File: src/rtl/gate_db_pkg.sv
// ============================================================================
// Module      : gate_db_pkg
// Description : Shared state encoding and defaults for the gate input debouncer.
// Revision    : 1.0 - initial release
// ============================================================================
`default_nettype none

package gate_db_pkg;

  typedef enum logic [1:0] {
    STABLE_LO = 2'd0,
    WAIT_HI   = 2'd1,
    STABLE_HI = 2'd2,
    WAIT_LO   = 2'd3
  } db_state_t;

  localparam int DEFAULT_DEBOUNCE_CYCLES = 1000000;

endpackage

`default_nettype wire

File: src/rtl/debounce_channel.sv
// ============================================================================
// Module      : debounce_channel
// Description : Two-flop synchroniser plus counter FSM debouncing one raw level.
//               GATE_DEBOUNCE_EDGE_EN adds registered rise/fall pulses.
// Revision    : 1.0 - initial release
// ============================================================================
`default_nettype none

module debounce_channel
  import gate_db_pkg::*;
#(
  parameter int DEBOUNCE_CYCLES = DEFAULT_DEBOUNCE_CYCLES
) (
  input  logic clk,
  input  logic rst_n,
  input  logic raw,
  output logic level,
  output logic waiting
`ifdef GATE_DEBOUNCE_EDGE_EN
  ,
  output logic rise,
  output logic fall
`endif
);

  localparam int              CNT_W     = $clog2(DEBOUNCE_CYCLES);
  localparam logic [CNT_W-1:0] C_CNT_MAX = CNT_W'(DEBOUNCE_CYCLES - 1);

  logic             r_s1;
  logic             r_s2;
  db_state_t        r_state;
  db_state_t        w_state_nxt;
  logic [CNT_W-1:0] r_cnt;
  logic [CNT_W-1:0] w_cnt_nxt;
  logic             r_level;
  logic             w_level_nxt;

  always_ff @(posedge clk or negedge rst_n) begin
    if (!rst_n) begin
      r_s1    <= 1'b0;
      r_s2    <= 1'b0;
      r_state <= STABLE_LO;
      r_cnt   <= '0;
      r_level <= 1'b0;
    end else begin
      r_s1    <= raw;
      r_s2    <= r_s1;
      r_state <= w_state_nxt;
      r_cnt   <= w_cnt_nxt;
      r_level <= w_level_nxt;
    end
  end

  // Counter is held (not incremented) once it reaches the compare value.
  always_comb begin
    w_state_nxt = r_state;
    w_cnt_nxt   = r_cnt;
    case (r_state)
      STABLE_LO: begin
        if (r_s2) begin
          w_state_nxt = WAIT_HI;
          w_cnt_nxt   = '0;
        end
      end
      WAIT_HI: begin
        if (!r_s2) begin
          w_state_nxt = STABLE_LO;
          w_cnt_nxt   = '0;
        end else if (r_cnt == C_CNT_MAX) begin
          w_state_nxt = STABLE_HI;
        end else begin
          w_cnt_nxt = r_cnt + CNT_W'(1);
        end
      end
      STABLE_HI: begin
        if (!r_s2) begin
          w_state_nxt = WAIT_LO;
          w_cnt_nxt   = '0;
        end
      end
      WAIT_LO: begin
        if (r_s2) begin
          w_state_nxt = STABLE_HI;
          w_cnt_nxt   = '0;
        end else if (r_cnt == C_CNT_MAX) begin
          w_state_nxt = STABLE_LO;
        end else begin
          w_cnt_nxt = r_cnt + CNT_W'(1);
        end
      end
      default: begin
        w_state_nxt = STABLE_LO;
        w_cnt_nxt   = '0;
      end
    endcase
    w_level_nxt = (w_state_nxt == STABLE_HI) || (w_state_nxt == WAIT_LO);
  end

  assign level   = r_level;
  assign waiting = (r_state == WAIT_HI) || (r_state == WAIT_LO);

`ifdef GATE_DEBOUNCE_EDGE_EN
  logic r_rise;
  logic r_fall;

  // Pulses land on the same edge as the level change they mark.
  always_ff @(posedge clk or negedge rst_n) begin
    if (!rst_n) begin
      r_rise <= 1'b0;
      r_fall <= 1'b0;
    end else begin
      r_rise <= w_level_nxt & ~r_level;
      r_fall <= ~w_level_nxt & r_level;
    end
  end

  assign rise = r_rise;
  assign fall = r_fall;
`endif

endmodule

`default_nettype wire

File: src/rtl/gate_input_debounce.sv
// ============================================================================
// Module      : gate_input_debounce
// Description : Synchronises and debounces two raw switch levels for a gate.
//               GATE_DEBOUNCE_EDGE_EN adds A/B rise and fall pulse outputs.
// Revision    : 1.0 - initial release
// ============================================================================
`default_nettype none

module gate_input_debounce
  import gate_db_pkg::*;
#(
  parameter int DEBOUNCE_CYCLES = DEFAULT_DEBOUNCE_CYCLES
) (
  input  logic clk,
  input  logic rst_n,
  input  logic A_raw,
  input  logic B_raw,
  output logic A,
  output logic B,
  output logic busy
`ifdef GATE_DEBOUNCE_EDGE_EN
  ,
  output logic A_rise,
  output logic A_fall,
  output logic B_rise,
  output logic B_fall
`endif
);

  logic w_wait_a;
  logic w_wait_b;

  debounce_channel #(
    .DEBOUNCE_CYCLES(DEBOUNCE_CYCLES)
  ) u_chan_a (
    .clk    (clk),
    .rst_n  (rst_n),
    .raw    (A_raw),
    .level  (A),
    .waiting(w_wait_a)
`ifdef GATE_DEBOUNCE_EDGE_EN
    ,
    .rise   (A_rise),
    .fall   (A_fall)
`endif
  );

  debounce_channel #(
    .DEBOUNCE_CYCLES(DEBOUNCE_CYCLES)
  ) u_chan_b (
    .clk    (clk),
    .rst_n  (rst_n),
    .raw    (B_raw),
    .level  (B),
    .waiting(w_wait_b)
`ifdef GATE_DEBOUNCE_EDGE_EN
    ,
    .rise   (B_rise),
    .fall   (B_fall)
`endif
  );

  assign busy = w_wait_a | w_wait_b;

endmodule

`default_nettype wire

File: config.mk
export PLATFORM = ihp-sg13g2
export DESIGN_NAME = gate_input_debounce
export DESIGN_NICKNAME = d
export VERILOG_FILES = /design/src/rtl/gate_db_pkg.sv /design/src/rtl/debounce_channel.sv /design/src/rtl/gate_input_debounce.sv
export SDC_FILE = /design/constraint.sdc
export NUM_CORES = 1
export LEC_CHECK = 0
export ABC_CLOCK_PERIOD_IN_PS = 1640
export BUFFER_PORTS_ARGS = -buffer_cell sg13g2_buf_1
export CELL_PAD_IN_SITES_DETAIL_PLACEMENT = 1
export CELL_PAD_IN_SITES_GLOBAL_PLACEMENT = 1
export CORE_AREA = 25 25 116 137
export DETAILED_ROUTE_END_ITERATION = 16
export DIE_AREA = 0 0 141 162
export PLACE_DENSITY_LB_ADDON = 0.1
export RECOVER_POWER = 100
export SLEW_MARGIN = 5
export SYNTH_ARGS = -nofsm -noshare
export SYNTH_HDL_FRONTEND = slang
export SYNTH_SLANG_ARGS = --single-unit
File: constraint.sdc
create_clock -name clk -period 1.64 [get_ports clk]
set_input_delay 0.492 -clock clk [delete_from_list [all_inputs] [get_ports clk]]
set_output_delay 0.492 -clock clk [all_outputs]
set_load 0.02 [all_outputs]
==> flow_summary.ini, run 1 <==
[outcome]
status = finished clean

[drt]
drc = 0
dr.pass1.iters = 4
via_per_inst = 7.25
avgRoutedWirePerCell_um = 27.7
vias = 2543
drt_iter0_drc = 192
ant_nets = 0
routed_wl_um = 9720

[global_route]
grt_pass1_vias = 2462
grt_util_metal4 = 0
grt_max_degree = 9
grtUsagemetal2 = 0.187
grtUsagemetal3 = 0.0722
antenna_found_initial = 0
grt_pass1_wl_um = 15900
overflow = 0
grt_usage = 0.0614
busiest_layer = Metal2

[timing]
slew_viol_final = 0
relSlewSlack = 0.847
finalHoldViolCount = 0
setup_viol = 0
fin_skew_ns = 0.00529
drv_fanout = 0
rsz0062_at_grt = false
tns_ns = 0
tightestPinTransition_ns = 0.385
whs_ns = 0.196
post-route-period-util = 0.853
timing.fmax_ghz = 0.715
min_period_ns = 1.40

[clocking]
clock_latency_ns = 0.23
post_cts_resized = 0
cts_made_buffers = 9
root_buffer = buf_4
clockBufferDepth = 2
cts_hold_buf = 0
cts_setup_buffers = 0
cts_tree = built
h-tree-depth = 3
cts_sinks = 48
clk_pin_slew_worst_paths_ns = 0.05

[setup_path]
crit_arrival_ns = 1.50
cp-end-kind = flip-flop
r2r_cells = 4
crit_fanout = 8
critPathLaunchType = flip-flop
worstSetupPathType = flip-flop to flip-flop
required_ns = 1.74

[power]
p_seq_frac = 0.748
combPwrFrac = 0.042
pwr-share-clk = 0.211
power_switching_share = 0.152
net-switching-power_uw = 326
vdd.ir_drop.worst_uv = 2070
p_per_area_nw_per_um2 = 402
power_mw = 2.14
p_leak_nw = 269
power.internal_mw = 1.81

[floorplan]
die_x_um = 141
core_area_um2 = 9890
die_area_um2 = 22800
dieHeight_um = 162
tap_cells = 0
start_util = 0.513
io-pin-count = 7
rows = 29

[layout]
final_cell_mix = dfrbpq_1 (48), o21ai_1 (32), nand2_1 (28)
num_antenna_cells = 0
nNetsFinal = 357
design_area_um2 = 5330
layout_commonest_cell = dfrbpq_1
area_delta_synth_final_pct = 5.04
drive_above_1_share = 0.0456
fin_util = 0.539

[synth]
synth.yosys.seq_area_share = 0.463
syn_area_per_cell_um2 = 15.7
synth_flop_cell = dfrbpq_1
syn-cell-area_um2 = 5070
ys_ff_latch = 48
synth_fp_nets = 328
synthCells = 324
synth_top_cell_area_share = 0.463
synthTopCellsByArea = dfrbpq_1 (46%), o21ai_1 (5.7%), nand4_1 (4.9%), nand3_1 (4.6%), nand2_1 (4.0%)
yosys_warnings = 1
yosys.area.top_type = dfrbpq_1
synth_cell_type_count = 30

[min_path]
hold_class = flip-flop to flip-flop
hold_path_depth = 0

[place]
dp_hpwl_um = 7430
gp_congestion = 0.459
postPlaceCellArea_um2 = 5220
port_buffers = 6

[run]
max-cap-violations = 0
## layer usage
metal   wire (um)  vias to the layer above
Metal1          -                     1289
Metal2       5830                     1194
Metal3       3430                       60
Metal4        465                        0
Metal5          0                        -
## sequential cells by signal, indices dropped and copies added (netlist names)
name	cells
u_chan_a.r_cnt	20
u_chan_b.r_cnt	20
u_chan_a.level	1
u_chan_a.r_s1	1
u_chan_a.r_s2	1
u_chan_a.r_state	1
u_chan_b.level	1
u_chan_b.r_s1	1
u_chan_b.r_s2	1
u_chan_b.r_state	1
## power groups by stage
stage	Clock (mW)	Sequential [mW]	Combinational [mW]
final	0.451	1.60	0.0891
after detailed placement	0	1.62	0.0929
after floorplan	0	1.62	0.0482
after global placement	0	1.62	0.0920
after CTS	0.466	1.60	0.0934
after global routing	0.519	1.60	0.100
## area by class of cell
cell class	count	area, um2
clock buffers	9	131
fillers	684	4560
repair buffers	29	214
multi-input cells	247	2540
flip-flops and latches	48	2350
inverters	18	98.0
## critical path, cell delays in order (launching register included)
cell and delay (ns):
dfrbpq_1 0.25, nand4_1 0.33, nor4_2 0.40, nand4_1 0.19, a22oi_1 0.10
## cell families after synthesis
| logic type | after synthesis | synth area share |
|---|---|---|
| buf+inv | 29 | 0.0361 |
| xor+xnor | 6 | 0.0172 |
| flops | 48 | 0.463 |
| compound gates | 58 | 0.115 |
| simple gates | 177 | 0.347 |
| mux | 6 | 0.0215 |
## cells in the mapped netlist, drive strengths merged, types with 3 or more instances
cell and count:
nor2b 4, nor2 17, nand2b 8, buf 11, or2 6, or3 3, and3 4, and2 9
and4 6, nor4 18, a22oi 7, a21oi 8, nand2 28, a21o 9, nand4 23, xnor2 4
nor3 10, dfrbpq 48, mux2 6, o21ai 32, nand3b 10, nand3 26, inv 18, or4 5
## path summary, 6_finish.rpt
kind	from	end	slack (ns)
setup / recovery	u_chan_a.r_cnt[0]	u_chan_a.r_cnt[14]	0.24
hold / removal	u_chan_b.r_s1	u_chan_b.r_s2	0.20
setup reg to reg	u_chan_a.r_cnt[0]	u_chan_a.r_cnt[14]	0.24
hold reg to reg	u_chan_b.r_s1	u_chan_b.r_s2	0.20
max in group asynchronous	rst_n	u_chan_a.r_cnt[15]	0.52
min in group asynchronous	rst_n	u_chan_b.r_cnt[7]	0.60
## through the flow
step / setup slack [ns] / cells
after CTS: 0.242 / 351
after global routing: 0.0550 / 351
after detailed placement: 0.244 / 342
after floorplan: 0.490 / 324
final: 0.241 / 351
after global placement: 0.289 / 342
Power figures use the tool's default switching activity.
==> inputs of run 2 (changes only) <==
--- a/config.mk
+++ b/config.mk
@@ -12,9 +12,11 @@
 export CORE_AREA = 25 25 116 137
 export DETAILED_ROUTE_END_ITERATION = 16
 export DIE_AREA = 0 0 141 162
+export MAX_ROUTING_LAYER = Metal4
 export PLACE_DENSITY_LB_ADDON = 0.1
 export RECOVER_POWER = 100
 export SLEW_MARGIN = 5
 export SYNTH_ARGS = -nofsm -noshare
 export SYNTH_HDL_FRONTEND = slang
+export SYNTH_HIERARCHICAL = 1
 export SYNTH_SLANG_ARGS = --single-unit
==> run 2 against run 1 <==
First-iteration DRC count increased by 13%. Synthesized cell count grew 1.5%. Clock power is essentially flat. Largest cell class unchanged. Fmax is 2.4% lower. Count of clock-buffer cells in the layout unchanged. Global-route usage is 2.5 points higher. Wire length is 0.69% higher. Critical endpoint is now u_chan_a/r_cnt[17]. Critical path type unchanged. Largest power group unchanged.
==> flow_summary.ini, run 2 <==
[floorplan]
io-pin-count = 7
die_area_um2 = 22800
tap_cells = 0
start_util = 0.516
die_x_um = 141
dieHeight_um = 162
core_area_um2 = 9890
rows = 29

[setup_path]
crit_fanout = 8
cp-end-kind = flip-flop
required_ns = 1.76
path_delay_family = simple AND/OR/NAND/NOR gates
max_stage_delay_ns = 0.35
cp_slowest_cell = nor4_2
crit_arrival_ns = 1.55
crit_chain = nand4_1, nor4_2, buf_1, and3_1, o21ai_1
critPathLaunchType = flip-flop
reg2reg_slack_ns = 0.21
worstSetupPathType = flip-flop to flip-flop
critPathBufInv = 1

[drt]
via_per_inst = 7.03
routed_wl_um = 9780
vias = 2579
drt_iter0_drc = 216
dr.pass1.iters = 4
ant_nets = 0
avgRoutedWirePerCell_um = 26.7
drc = 0

[clocking]
cts_made_buffers = 9
clk_pin_slew_worst_paths_ns = 0.05
cts_hold_buf = 0
clock_latency_ns = 0.23
cts_tree = built
h-tree-depth = 3
root_buffer = buf_4
cts_setup_buffers = 0
clockBufferDepth = 2
post_cts_resized = 0
cts_sinks = 48

[place]
post-place-cells = 358
gp_congestion = 0.553
port_buffers = 6
dp_hpwl_um = 7470

[timing]
fin_skew_ns = 0.00260
slew_viol_final = 0
post-route-period-util = 0.874
min_period_ns = 1.43
tightestPinTransition_ns = 0.376
drv_fanout = 0
relSlewSlack = 0.850
rsz0062_at_grt = false
finalHoldViolCount = 0
setup_viol = 0
timing.fmax_ghz = 0.698
tns_ns = 0

[global_route]
antenna_found_initial = 0
grt_pass1_wl_um = 16500
grt_pass1_vias = 2668
overflow = 0
grt_max_degree = 9
grt_usage = 0.0865

[synth]
synth.yosys.seq_area_share = 0.460
syn_area_per_cell_um2 = 15.5
yosys-top-cells-count = dfrbpq_1 (48), nand3_1 (44), nand2_1 (28)
synth_xor_area_frac = 0.0114
synth-simple-area-share = 0.348
synth_top_cell_area_share = 0.460
synth.most_common_cell = dfrbpq_1
yosys.area.top_type = dfrbpq_1
synth_cell_type_count = 27
syn-cell-area_um2 = 5110
ys_ff_latch = 48
synth-compound-area-share = 0.109
synthCells = 329
synth_flop_cell = dfrbpq_1
yosys_warnings = 5
synth_comb_area_leader = simple AND/OR/NAND/NOR gates
synth_fp_nets = 333
muxShareOfSynthArea = 0.0291
synthTopCellsByArea = dfrbpq_1 (46%), nand3_1 (7.8%), o21ai_1 (4.3%), nand2_1 (4.0%), nand4_1 (3.8%)

[layout]
area_delta_synth_final_pct = 6.07
final_cell_mix = dfrbpq_1 (48), nand3_1 (44), buf_1 (40)
top_regs = u_chan_a/r_cnt (20), u_chan_b/r_cnt (20)
nNetsFinal = 373
fin_cells = 367
drive_above_1_share = 0.0381
layout_commonest_cell = dfrbpq_1
num_antenna_cells = 0
fillerInstances = 697
fin_util = 0.548

[power]
p_leak_nw = 259
p_per_area_nw_per_um2 = 402
vdd.ir_drop.worst_uv = 2920

[min_path]
hold_class = flip-flop to flip-flop

[outcome]
status = finished clean

[run]
max-cap-violations = 0
run 2: cell types whose count changed in the layout (fill, tap and decap cells not counted), moves of 5 or more:
| cell | delta |
|---|---|
| or2_1 | -5 |
| nand3_1 | +18 |
| o21ai_1 | -8 |
| nor4_1 | -5 |
| nor3_1 | +8 |
| buf_1 | +13 |
| nand4_1 | -5 |
run 2: final timing paths:
path / start / end / cells after the start
min in group asynchronous: rst_n / u_chan_b/r_cnt[16] / 1
hold / removal: u_chan_b/r_s1 / u_chan_b/r_s2 / 0
hold reg to reg: u_chan_b/r_s1 / u_chan_b/r_s2 / 0
max in group asynchronous: rst_n / u_chan_a/r_cnt[18] / 3
setup reg to reg: u_chan_a/r_cnt[0] / u_chan_a/r_cnt[17] / 5
setup / recovery: u_chan_a/r_cnt[0] / u_chan_a/r_cnt[17] / 5
run 2: report_power, final:
group          internal, mW  total, mW  switching [mW]
registers              1.61       1.63          0.0209
clock network         0.202      0.452           0.250
logic                0.0318      0.102          0.0704
run 2: cell families (layout without fill, tap and decap cells):
group / after synthesis / count (layout)
buffers and inverters: 30 / 68
DFF: 48 / 48
AOI/OAI and AO/OA: 54 / 54
muxes: 8 / 8
and+or+nand+nor: 185 / 185
xor gates and xnor gates: 4 / 4
run 2: final cells by class:
type                       instances  area, um2  share of cell area
clock buffer                       9        131              0.0241
inverter                          18       98.0              0.0181
multi-input combinational        251       2540               0.469
sequential                        48       2350               0.434
timing repair buffer              41        299              0.0553
run 2: stage by stage:
stage	setup slack [ns]	hold slack [ns]	total power, mW	instance area (um2)
6_report	0.206	0.198	2.18	5420
4_1_cts	0.191	0.200	2.20	5440
2_1_floorplan	0.489	0.184	1.70	5110
3_5_place_dp	0.221	0.189	1.75	5310
3_3_place_gp	0.284	0.187	1.75	5310
5_1_grt	0.0791	0.203	2.26	5420
run 2: per-layer routing:
metal	global-route usage	up-vias	wire [um]
Metal5	-	-	0
Metal4	0	0	169
Metal3	0.0752	35	3530
Metal2	0.188	1208	6090
Metal1	-	1336	-
==> inputs of run 3 (changes only) <==
--- a/config.mk
+++ b/config.mk
@@ -18,5 +18,4 @@
 export SLEW_MARGIN = 5
 export SYNTH_ARGS = -nofsm -noshare
 export SYNTH_HDL_FRONTEND = slang
-export SYNTH_HIERARCHICAL = 1
 export SYNTH_SLANG_ARGS = --single-unit
==> run 3 against run 2 <==
Critical endpoint is now u_chan_a.r_cnt[14]. Clock skew rose by 0.0025 ns. Sequential cell count is the same. Design area fell by 1.6%. Global-route usage is 0.13 points lower. Largest power group unchanged. Fmax rose by 2.3%. Clock power hardly changed.
==> flow_summary.ini, run 3 (synthesized netlist as in run 1, its figures left out) <==
[place]
gp_congestion = 0.562
place_ws_ns = 0.244
postPlaceCellArea_um2 = 5220
dp_hpwl_um = 7430
port_buffers = 6
post-place-cells = 342

[power]
p_seq_frac = 0.747
p_leak_nw = 269
net-switching-power_uw = 326
vdd.ir_drop.worst_uv = 2070
power_switching_share = 0.152
power.internal_mw = 1.81
combPwrFrac = 0.041
pwr-share-clk = 0.211
p_per_area_nw_per_um2 = 402

[global_route]
grt_max_degree = 9
grt_pass1_vias = 2476
grt_pass1_wl_um = 15900
antenna_found_initial = 0
overflow = 0
grt_usage = 0.0853

[clocking]
cts_sinks = 48
cts_setup_buffers = 0
h-tree-depth = 3
clock_latency_ns = 0.24
cts_tree = built
post_cts_resized = 0
clockBufferDepth = 2
clk_pin_slew_worst_paths_ns = 0.05
cts_hold_buf = 0
root_buffer = buf_4
cts_made_buffers = 9

[layout]
design_area_um2 = 5330
area_delta_synth_final_pct = 5.04
nNetsFinal = 357
drive_above_1_share = 0.0456
fin_cells = 351
final_cell_mix = dfrbpq_1 (48), o21ai_1 (32), nand2_1 (28)
num_antenna_cells = 0
top_regs = u_chan_a.r_cnt (20), u_chan_b.r_cnt (20)
layout_commonest_cell = dfrbpq_1

[drt]
via_per_inst = 7.36
routed_wl_um = 9760
ant_nets = 0
drc = 0
drt_iter0_drc = 195
avgRoutedWirePerCell_um = 27.8
vias = 2582
dr.pass1.iters = 4

[setup_path]
cp_slowest_cell = nor4_2
critPathLaunchType = flip-flop
required_ns = 1.74
worstSetupPathType = flip-flop to flip-flop
cp-end-kind = flip-flop
crit_arrival_ns = 1.51
path_delay_family = simple AND/OR/NAND/NOR gates
path_common_cell = nand4_1
critPathBufInv = 0
crit_chain = nand4_1, nor4_2, nand4_1, a22oi_1
max_stage_delay_ns = 0.40
crit_fanout = 8

[outcome]
status = finished clean

[timing]
rsz0062_at_grt = false
relSlewSlack = 0.843
fin_skew_ns = 0.00507
tns_ns = 0
setup_viol = 0
whs_ns = 0.197
layout_setup_ws_ns = 0.239
tightestPinTransition_ns = 0.392
drv_fanout = 0
timing.fmax_ghz = 0.714
finalHoldViolCount = 0
slew_viol_final = 0
min_period_ns = 1.40
post-route-period-util = 0.854

[floorplan]
die_x_um = 141
rows = 29
tap_cells = 0
core_area_um2 = 9890
start_util = 0.513
dieHeight_um = 162
die_area_um2 = 22800
io-pin-count = 7

[run]
max-cap-violations = 0

[min_path]
hold_class = flip-flop to flip-flop
[run 3: power by group through the flow]
stage | clock network (mW) | logic (mW) | registers [mW]
after floorplan | 0 | 0.0482 | 1.62
after global placement | 0 | 0.0920 | 1.62
after detailed placement | 0 | 0.0929 | 1.62
after CTS | 0.466 | 0.0934 | 1.60
after global routing | 0.518 | 0.100 | 1.60
final | 0.452 | 0.0889 | 1.60
[run 3: final cells by class]
type / count / area [um2]
Fill cell: 684 / 4560
Multi-Input combinational cell: 247 / 2540
Sequential cell: 48 / 2350
Timing Repair Buffer: 29 / 214
Clock buffer: 9 / 131
Inverter: 18 / 98.0
[run 3: path summary, 6_finish.rpt]
check                             startpoint                  to  slack, ns  cells after the start
min in group asynchronous              rst_n   u_chan_b.r_cnt[7]       0.59                      1
max reg2reg                u_chan_a.r_cnt[0]  u_chan_a.r_cnt[14]       0.24                      4
min                            u_chan_a.r_s1       u_chan_a.r_s2       0.20                      0
max in group asynchronous              rst_n  u_chan_a.r_cnt[15]       0.53                      3
min reg2reg                    u_chan_a.r_s1       u_chan_a.r_s2       0.20                      0
max                        u_chan_a.r_cnt[0]  u_chan_a.r_cnt[14]       0.24                      4
[run 3: per-stage QoR]
step / power, mW / utilization
after global placement: 1.71 / 0.528
after floorplan: 1.67 / -
final: 2.14 / 0.539
after detailed placement: 1.71 / 0.528
after global routing: 2.22 / 0.539
after CTS: 2.16 / 0.541
[run 3: per-layer routing]
metal   wire [um]  track usage
Metal2       5860        0.187
Metal3       3460       0.0725
Metal4        443            0
Metal5          0            -
[run 3: worst reg2reg max path: cells and delay by family (launching register included)]
| kind | cells | stage delay (ns) |
|---|---|---|
| flip-flops | 1 | 0.25 |
| AND/OR/NAND/NOR | 3 | 0.93 |
| AO/OA/AOI/OAI | 1 | 0.10 |
